$ cat src/rtl/memory_access_unit_pkg.sv
// Shared CPU definitions for the memory-stage data-memory master.
//   mem_access_state_t : FSM state encoding (IDLE, ACCESS, DONE)
//   BYTEENABLE_WORD    : lane mask for a full 32-bit word access
package memory_access_unit_pkg;

    typedef enum logic [1:0] {
        IDLE   = 2'd0,
        ACCESS = 2'd1,
        DONE   = 2'd2
    } mem_access_state_t;

    localparam logic [3:0] BYTEENABLE_WORD = 4'b1111;

endpackage

$ cat src/rtl/memory_access_unit.sv
// Memory-stage data-memory master. Converts load/store requests into
// Avalon-MM read/write transfers, stalls the pipeline while a transfer is
// outstanding and holds the last loaded word for the MEM/WB register.
//
// Ports:
//   clk, reset                 pipeline clock, async active-high reset
//   memory_read_memory         load request from the memory stage
//   memory_write_memory        store request from the memory stage
//   address_memory             byte address (low 2 bits dropped on the bus)
//   write_data_memory          store data
//   byteenable_memory          lane enables
//   avm_*                      Avalon-MM master signals
//   read_data_memory           captured load word
//   stall_memory               freezes stages up to and including memory
//   state_debug                current FSM state, for observation only
//
// Handshake: a request (read or write) is held by the pipeline while
// stall_memory is 1. On the bus, avm_read/avm_write and all qualifiers stay
// constant while avm_waitrequest is 1; the transfer completes at the first
// clock edge where avm_waitrequest is 0, and avm_readdata is taken then.
module memory_access_unit
    import memory_access_unit_pkg::*;
(
    input  logic              clk,
    input  logic              reset,
    input  logic              memory_read_memory,
    input  logic              memory_write_memory,
    input  logic [31:0]       address_memory,
    input  logic [31:0]       write_data_memory,
    input  logic [3:0]        byteenable_memory,
    output logic [31:0]       avm_address,
    output logic              avm_read,
    output logic              avm_write,
    output logic [31:0]       avm_writedata,
    output logic [3:0]        avm_byteenable,
    input  logic              avm_waitrequest,
    input  logic [31:0]       avm_readdata,
    output logic [31:0]       read_data_memory,
    output logic              stall_memory,
    output mem_access_state_t state_debug
);

    mem_access_state_t state;
    logic              request;

    // Byte offset is carried by byteenable only, so these bits go nowhere.
    logic unused_addr_bits;
    assign unused_addr_bits = ^address_memory[1:0];

    assign request     = memory_read_memory | memory_write_memory;
    assign state_debug = state;

    // DONE deliberately reports no stall: it is the one cycle where the
    // pipeline advances past the completed instruction.
    assign stall_memory = (state == ACCESS) | ((state == IDLE) & request);

    always_ff @(posedge clk or posedge reset) begin
        if (reset) begin
            state            <= IDLE;
            avm_address      <= 32'd0;
            avm_read         <= 1'b0;
            avm_write        <= 1'b0;
            avm_writedata    <= 32'd0;
            avm_byteenable   <= 4'd0;
            read_data_memory <= 32'd0;
        end else begin
            case (state)
                IDLE: begin
                    if (request) begin
                        avm_address    <= {address_memory[31:2], 2'b00};
                        avm_writedata  <= write_data_memory;
                        avm_byteenable <= byteenable_memory;
                        // A simultaneous read and write resolves to the write.
                        avm_write      <= memory_write_memory;
                        avm_read       <= memory_read_memory & ~memory_write_memory;
                        state          <= ACCESS;
                    end
                end
                ACCESS: begin
                    if (!avm_waitrequest) begin
                        if (avm_read) begin
                            read_data_memory <= avm_readdata;
                        end
                        avm_read  <= 1'b0;
                        avm_write <= 1'b0;
                        state     <= DONE;
                    end
                end
                DONE: begin
                    // The request inputs still show the finished instruction
                    // here, so they must not be looked at.
                    state <= IDLE;
                end
                default: begin
                    state <= IDLE;
                end
            endcase
        end
    end

endmodule

$ cat config.mk
export PLATFORM = asap7
export DESIGN_NAME = memory_access_unit
export DESIGN_NICKNAME = d
export VERILOG_FILES = /design/src/rtl/memory_access_unit_pkg.sv /design/src/rtl/memory_access_unit.sv
export SDC_FILE = /design/constraint.sdc
export NUM_CORES = 1
export LEC_CHECK = 0
export ABC_AREA = 1
export BUFFER_PORTS_ARGS = -buffer_cell BUFx4_ASAP7_75t_R
export CAP_MARGIN = 30
export CORE_AREA = 2 2 14.3 14.5
export CORNER = TC
export DETAILED_ROUTE_END_ITERATION = 8
export DIE_AREA = 0 0 16.3 16.5
export PLACE_DENSITY = 0.8
export REMOVE_ABC_BUFFERS = 1
export SYNTH_ARGS = -nofsm -noshare
export SYNTH_HDL_FRONTEND = slang
export SYNTH_SLANG_ARGS = --single-unit
$ cat constraint.sdc
# times in ps, capacitances in fF
create_clock -name clk -period 870 [get_ports clk]
set_input_delay 43.5 -clock clk [delete_from_list [all_inputs] [get_ports clk]]
set_output_delay 43.5 -clock clk [all_outputs]
set_load 10 [all_outputs]
==> results of run 1 <==
-- state kept, by name (all words and copies together) (netlist names) --
register and count:
avm_writedata 32, read_data_memory 32, avm_address 30, avm_byteenable 4, state_debug 2, avm_read 1
avm_write 1
-- synthesized netlist by cell type --
| master | number | area, µm² |
|---|---|---|
| AO21x1 | 33 | 2.89 |
| TIEHIx1 | 1 | 0.0437 |
| NAND2x2 | 2 | 0.292 |
| AND4x1 | 1 | 0.102 |
| NOR2x1 | 1 | 0.0875 |
| INVx3 | 1 | 0.0729 |
| OR2x2 | 1 | 0.0875 |
| BUFx3 | 13 | 1.14 |
| NAND2x1 | 102 | 8.92 |
| TIELOx1 | 1 | 0.0437 |
| OR3x1 | 32 | 2.80 |
| OAI21x1 | 68 | 7.93 |
| BUFx2 | 8 | 0.583 |
| INVx1 | 203 | 8.88 |
| NOR2x2 | 2 | 0.292 |
| AND2x4 | 1 | 0.146 |
| DFFASRHQNx1 | 102 | 38.7 |
| BUFx6f | 7 | 1.02 |
| INVx2 | 2 | 0.117 |
-- kinds of logic after synthesis --
kind of cell | Yosys count | share of synthesized area, %
compound gates | 101 | 14.6
buf+inv | 234 | 15.9
flops | 102 | 52.2
other cells | 2 | 0.118
simple gates | 142 | 17.2
-- worst register-to-register path: cells and delay by family, from the launching register on --
family	cells	stage delay (ps)
buffers and inverters	1	118
AO/OA/AOI/OAI	1	15
flip-flops	1	87
AND/OR/NAND/NOR	3	185
-- cell type report --
cell class / instances / area, µm²
clock buffers: 15 / 1.69
fillers: 764 / 42.1
inverters: 206 / 9.10
multi-input cells: 243 / 23.5
flip-flops and latches: 102 / 38.7
well taps: 90 / 2.62
tie cells: 104 / 4.55
repair buffers: 273 / 26.0
-- routing by layer --
layer | vias up | track usage [%]
M4 | 105 | 6.18
M3 | 441 | 15.5
M7 | - | 0
M6 | 0 | 0
M1 | 2256 | -
M5 | 0 | 3.47
M2 | 2934 | 17.0
-- how the worst max path moves through the flow --
stage / from / end / slack (ps) / depth (start not counted)
5_1_grt: state_debug[0] / avm_address[3] / 434 / 5
3_3_place_gp: state_debug[0] / avm_address[29] / 468 / 5
6_report: state_debug[0] / avm_writedata[16] / 445 / 5
4_1_cts: state_debug[0] / avm_writedata[22] / 459 / 5
3_5_place_dp: state_debug[0] / avm_address[7] / 465 / 5
2_1_floorplan: state_debug[0] / stall_memory / 311 / 3
-- power breakdown --
group / switching (µW) / internal [µW] / leakage [µW]
Clock: 42.6 / 34.5 / 0.00206
Combinational: 460 / 205 / 0.0520
Sequential: 30.3 / 237 / 0.0176
-- per-stage QoR --
step,instance area [µm²],cells
final,106,1033
after global routing,106,1033
after CTS,106,1029
after floorplan,75.8,655
after global placement,99.6,952
after detailed placement,99.6,952
==> results.toml, run 1 <==
[drt]
dr.pass1.iters = 4
num_vias = 5736
drc = 0
wl_m3_um = 834
drtAntennaViolNets = 0
via_per_inst = 5.55
top_layer_used = "M5"
route.m4.wl_um = 359
wl_m2_um = 598
finalWirelength_um = 1910
drt_iter0_drc = 125
wl_per_cell_um = 1.85

[cells_and_area]
layout_commonest_cell = "BUFx4"
drive_above_1_share_pct = 31.6
post-route-util_pct = 71.6
area.growth.synth_to_final_pct = 43.2
antennaDiodeCount = 0
final_nets = 1044
mostFrequentLayoutCells = "BUFx4 (214), INVx1 (202), NAND2x1 (102), DFFASRHQNx1 (102), TIEHIx1 (102)"

[global_routing]
grt-ovfl-total = 0
grt_max_degree = 93
globalRouteTotalUtil_pct = 8.52
grt_pass1_vias = 5557
grt_pass1_wl_um = 2910

[place]
gp_congestion = 0.567
port_buffers = 205
hpwl_um = 1450
dp_slack_ps = 465

[synthesis]
seq_area_frac_synth_pct = 52.2
avgSynthCellArea_um2 = 0.128
synth_area_um2 = 74.1
yosysWarnings = 1
ys_ff_latch = 102
syn_inst = 581
ys_types = 19

[timing]
hold_violations = 0
worst_slew_pin_slew_ps = 244
drv_slew = 0
finalWorstSetupSlack_ps = 445
rsz0062_at_grt = "no"
clock.fmax_mhz = 2350
fin_crit_sh_pct = 48.8
fin_crit_ps = 425
slew_headroom_pct = 23.7
finalSetupViolations = 0
setup_tns_ps = 0
fin_worst_skew_ps = 3.74
holdWs_ps = 4.97

[worst_setup_path]
cp_data_required_time_ps = 914
crit_path_end_kind = "register"
r2r_end = "avm_writedata[16]"
r2r_slack_ps = 445
cp_cell_sequence = "AND2x4, NAND2x2, BUFx6f, NAND2x1, OAI21x1"
crit_slowest_cell = "BUFx6f"
worstRegToRegCells = 5
cp_max_fo = 92
r2r-start = "state_debug[0]"
max_stage_delay_ps = 100
worst-path-buf-inv = 1
crit_family = "simple AND/OR/NAND/NOR gates"
startpoint_type = "register"
worstSetupPathType = "reg2reg"
critPathArrivalTime_ps = 469

[run_status]
status = "finished, final reports clean"

[worst_hold_path]
hold_start = "memory_write_memory"
worstHoldEndpoint = "avm_write"
hold_class = "in2reg"
hold_path_depth = 3

[floorplan]
ios = 210
die_w_um = 16.3
core_um2 = 148
dieArea_um2 = 269
rows = 45
initial_core_util_pct = 50.0
dieHeight_um = 16.5

[cts]
hold_buffers = 62
cts_max_path_buffers = 2
cts_inserted_buffers = 9
clockRootBuffer = "BUFx4"
post_cts_resized = 0
cts.clk_slew.worst_paths_ps = 27
postCtsSetupRepairBufs = 0
cts_max_level = 3
clk_latency_ps = 65
cts_tree = "built"
cts.sinks = 102

[power]
power.total_uw = 1010
power.density_nw_per_um2 = 9520
irDropWorstVdd_v = 0.00304
leakagePower_uw = 0.0717

[flow_run]
cap_violations = 0
Note: power is estimated with default switching activity, not from simulation.
==> inputs of run 2 (changes only) <==
--- a/config.mk
+++ b/config.mk
@@ -8,11 +8,11 @@
 export ABC_AREA = 1
 export BUFFER_PORTS_ARGS = -buffer_cell BUFx4_ASAP7_75t_R
 export CAP_MARGIN = 30
-export CORE_AREA = 2 2 14.3 14.5
+export CORE_AREA = 2 2 14.8 15
 export CORNER = TC
 export DETAILED_ROUTE_END_ITERATION = 8
-export DIE_AREA = 0 0 16.3 16.5
-export PLACE_DENSITY = 0.8
+export DIE_AREA = 0 0 16.8 17
+export PLACE_DENSITY = 0.77
 export REMOVE_ABC_BUFFERS = 1
 export SYNTH_ARGS = -nofsm -noshare
 export SYNTH_HDL_FRONTEND = slang
==> constraint.sdc (replaced) <==
# times in ps, capacitances in fF
create_clock -name clk -period 360 [get_ports clk]
set_input_delay 18 -clock clk [delete_from_list [all_inputs] [get_ports clk]]
set_output_delay 18 -clock clk [all_outputs]
set_load 10 [all_outputs]
==> results.toml, run 2 (synthesis gave the netlist of run 1 again) <==
[timing]
holdWs_ps = 2.86
rsz0062_at_grt = "no"
fin_worst_skew_ps = 4.13
worst_slew_pin_slew_ps = 139
hold_violations = 0
finalSetupViolations = 0
clock.fmax_mhz = 3200
slew_headroom_pct = 56.7
fin_crit_ps = 313
fin_crit_sh_pct = 86.9
drv_slew = 0
finalWorstSetupSlack_ps = 47.1

[floorplan]
die_w_um = 16.8
dieHeight_um = 17
ios = 210
initial_core_util_pct = 45.8
core_um2 = 162
dieArea_um2 = 286
rows = 47

[drt]
num_vias = 6445
via_per_inst = 5.55
drtAntennaViolNets = 0
route.m4.wl_um = 330
finalWirelength_um = 2080
wl_per_cell_um = 1.79
wl_m3_um = 919
drc = 0
top_layer_used = "M5"
drt_iter0_drc = 146
wl_m2_um = 726
dr.pass1.iters = 3

[global_routing]
grt_pass1_wl_um = 3210
grt_max_degree = 61
grt_pass1_vias = 6129
globalRouteTotalUtil_pct = 8.74
grt-ovfl-total = 0

[place]
hpwl_um = 1390
dp_slack_ps = 83.1
place_area_um2 = 100
port_buffers = 205
gp_congestion = 0.555

[cts]
clk_latency_ps = 65
cts_max_path_buffers = 2
cts_max_level = 3
cts.clk_slew.worst_paths_ps = 28
cts.sinks = 102
clockRootBuffer = "BUFx4"
postCtsSetupRepairBufs = 0
cts_inserted_buffers = 9
cts_tree = "built"

[cells_and_area]
antennaDiodeCount = 0
final_nets = 1167
layout_commonest_cell = "BUFx4"
mostFrequentLayoutCells = "BUFx4 (214), INVx1 (202), BUFx2 (188)"
drive_above_1_share_pct = 39.6
top_regs = "avm_writedata (32), read_data_memory (32), avm_address (30)"
design_area_um2 = 115
area.growth.synth_to_final_pct = 55.6
post-route-util_pct = 71.3

[power]
power.total_uw = 2460
irDropWorstVdd_v = 0.00608
power.density_nw_per_um2 = 21400
leakagePower_uw = 0.0804

[worst_setup_path]
cp_max_fo = 34
cp_data_required_time_ps = 342
crit_path_end_kind = "output pin"
startpoint_type = "register"
r2r_slack_ps = 73
critPathArrivalTime_ps = 295
worstSetupPathType = "reg2out"

[run_status]
status = "finished, final reports clean"

[flow_run]
cap_violations = 0

[worst_hold_path]
hold_class = "in2reg"
## run 2: cell type report
class / count / area (µm²)
Fill cell: 740 / 46.4
Inverter: 206 / 9.10
Clock inverter: 3 / 0.219
Multi-Input combinational cell: 243 / 23.5
Tie cell: 104 / 4.55
Tap cell: 94 / 2.74
Sequential cell: 102 / 38.7
Clock buffer: 13 / 1.34
Timing Repair Buffer: 396 / 35.2
## run 2: what timing repair did
item                      CTS  global route
hold endpoints to repair  142             3
hold buffers              182             3
gates resized for setup     0             0
## run 2: per-stage QoR
step | instances | TNS (ps)
2_1_floorplan | 655 | -6961
3_3_place_gp | 960 | 0
3_5_place_dp | 960 | 0
4_1_cts | 1158 | 0
5_1_grt | 1161 | 0
6_report | 1161 | 0
## run 2: power breakdown
| group | leakage [µW] | switching (µW) | internal (µW) |
|---|---|---|---|
| Combinational | 0.0610 | 1120 | 515 |
| Sequential | 0.0176 | 74.1 | 573 |
| Clock | 0.00182 | 109 | 68.5 |
## run 2: worst paths after layout
path / cells past startpoint / start / end
max: 4 / state_debug[0] / stall_memory
min: 5 / avm_readdata[0] / read_data_memory[0]
max reg2reg: 5 / state_debug[0] / avm_byteenable[2]
min reg2reg: 1 / avm_write / avm_write
max in group asynchronous: 5 / reset / avm_writedata[12]
min in group asynchronous: 4 / reset / avm_address[17]
## run 2: routing by layer
metal	GRT usage, %	up-vias
M3	16.2	500
M4	5.39	107
M7	0	-
M5	2.94	0
M2	18.6	3335
M1	-	2503
M6	0	0
## run 2: critical path, stage by stage, from the launching register on
cell,delay (ps)
DFFASRHQNx1,88
INVx3,19
NAND2x2,43
NAND2x1,31
BUFx4,41
==> inputs of run 3 (changes only) <==
--- a/config.mk
+++ b/config.mk
@@ -6,13 +6,13 @@
 export NUM_CORES = 1
 export LEC_CHECK = 0
 export ABC_AREA = 1
-export BUFFER_PORTS_ARGS = -buffer_cell BUFx4_ASAP7_75t_R
 export CAP_MARGIN = 30
-export CORE_AREA = 2 2 14.8 15
+export CORE_AREA = 2 2 14.3 14.5
 export CORNER = TC
 export DETAILED_ROUTE_END_ITERATION = 8
-export DIE_AREA = 0 0 16.8 17
-export PLACE_DENSITY = 0.77
+export DIE_AREA = 0 0 16.3 16.5
+export DONT_BUFFER_PORTS = 1
+export PLACE_DENSITY = 0.69
 export REMOVE_ABC_BUFFERS = 1
 export SYNTH_ARGS = -nofsm -noshare
 export SYNTH_HDL_FRONTEND = slang
==> results.toml, run 3 (synthesis gave the netlist of run 1 again) <==
[drt]
drc = 0
finalWirelength_um = 2150
via_per_inst = 5.83
dr.pass1.iters = 4
wl_per_cell_um = 1.93
num_vias = 6482
drtAntennaViolNets = 0
wl_m3_um = 1020
route.m4.wl_um = 352
wl_m2_um = 628
drt_iter0_drc = 236

[worst_setup_path]
cp_cell_sequence = "INVx3, NAND2x2, NAND2x1"
worst-path-buf-inv = 1
startpoint_type = "register"
cp_max_fo = 28
critPathArrivalTime_ps = 328
crit_slowest_cell = "DFFASRHQNx1"
max_stage_delay_ps = 87
crit_family = "simple AND/OR/NAND/NOR gates"
crit_path_end_kind = "output pin"
cp_data_required_time_ps = 342
worstSetupPathType = "reg2out"

[run_status]
status = "finished, violations left"
failed_checks = "negative hold slack"

[cts]
cts_max_level = 3
post_cts_resized = 0
clockRootBuffer = "BUFx4"
cts.clk_slew.worst_paths_ps = 30
cts_inserted_buffers = 9
clk_latency_ps = 66
cts_tree = "built"
cts.sinks = 102
cts_max_path_buffers = 2

[timing]
setup_tns_ps = 0
slew_headroom_pct = 52.0
worst_slew_pin_slew_ps = 154
drv_slew = 0
holdWs_ps = -2.12
fin_worst_skew_ps = 5.18
rsz0062_at_grt = "no"
finalSetupViolations = 0
fin_crit_sh_pct = 96.2
fin_crit_ps = 346
hold_violations = 7
clock.fmax_mhz = 2890

[cells_and_area]
fill_cells = 617
antennaDiodeCount = 0
top_regs = "avm_writedata (32), read_data_memory (32), avm_address (30)"
layout.cells.non_filler = 1112
mostFrequentLayoutCells = "BUFx2 (345), INVx1 (202), NAND2x1 (102), DFFASRHQNx1 (102), TIEHIx1 (102)"
layout_commonest_cell = "BUFx2"
drive_above_1_share_pct = 36.9
area.growth.synth_to_final_pct = 43.1
final_nets = 1122

[floorplan]
ios = 210
dieArea_um2 = 269
dieHeight_um = 16.5
rows = 45
die_w_um = 16.3
initial_core_util_pct = 50.0
core_um2 = 148

[power]
irDropWorstVdd_v = 0.00611
power.density_nw_per_um2 = 21900
leakagePower_uw = 0.0690

[global_routing]
globalRouteTotalUtil_pct = 7.86
grt_max_degree = 62
grt-ovfl-total = 0
grt_pass1_vias = 5076
grt_pass1_wl_um = 2690

[place]
port_buffers = 0
hpwl_um = 1290
dp.cells = 754
gp_congestion = 0.565

[flow_run]
cap_violations = 0

[worst_hold_path]
hold_class = "in2reg"
## run 3: cell count changes in the layout (fill, tap and decap cells not counted)
cell    before  now
BUFx4      214    9
BUFx2      188  345
BUFx6f       2    5
BUFx10       2    0
BUFx3        3    4
BUFx8        0    1
INVx3        5    4
INVx4        0    1
## run 3: final cells by class
class,count,area (µm²),area share [%]
Inverter,206,9.10,8.58
Clock inverter,3,0.233,0.220
Sequential cell,102,38.7,36.5
Tap cell,90,2.62,2.47
Tie cell,104,4.55,4.29
Timing Repair Buffer,351,26.0,24.5
Multi-Input combinational cell,243,23.5,22.2
Clock buffer,13,1.31,1.24
## run 3: metrics by stage
| stage | instance area [µm²] | power [µW] | setup slack, ps | utilization [%] |
|---|---|---|---|---|
| 4_1_cts | 92.5 | 2240 | 16.4 | 62.4 |
| 2_1_floorplan | 75.8 | 1860 | -173 | - |
| 3_3_place_gp | 79.6 | 1940 | 84.9 | 53.7 |
| 6_report | 106 | 2320 | 13.7 | 71.5 |
| 5_1_grt | 106 | 2380 | 4.75 | 71.5 |
| 3_5_place_dp | 79.6 | 1950 | 80.5 | 53.7 |
## run 3: where the power goes
part / leakage (µW) / switching, µW / internal [µW]
registers: 0.0176 / 76.9 / 573
clock network: 0.00177 / 107 / 66.3
logic: 0.0497 / 1130 / 370
## run 3: worst reg2reg max path, stage by stage, from the launching register on
cell and delay (ps):
DFFASRHQNx1 87, INVx3 39, NAND2x2 49, BUFx3 47
OR3x1 31, BUFx2 21, NAND2x1 12
## run 3: final timing paths
path,start,end,slack [ps],cells after the start
max in group asynchronous,reset,avm_address[21],235,5
max,state_debug[0],stall_memory,14,3
min in group asynchronous,reset,avm_address[2],10,4
min,write_data_memory[9],avm_writedata[9],-2,5
max reg2reg,state_debug[0],read_data_memory[2],56,6
min reg2reg,read_data_memory[3],read_data_memory[3],69,2
## run 3: repair_timing
| action | 4_1_cts | 5_1_grt |
|---|---|---|
| setup buffers | 0 | 0 |
| hold buffers | 156 | 186 |
| endpoints found under the hold margin | 162 | 161 |
## run 3: per-layer routing
metal | part of all wire [%] | up-vias | global-route usage (%)
M2 | 29 | 3332 | 15.5
M7 | 0 | - | 0
M3 | 48 | 612 | 15.0
M6 | 0 | 0 | 0
M1 | - | 2413 | -
M5 | 6.7 | 0 | 3.16
M4 | 16 | 125 | 5.23
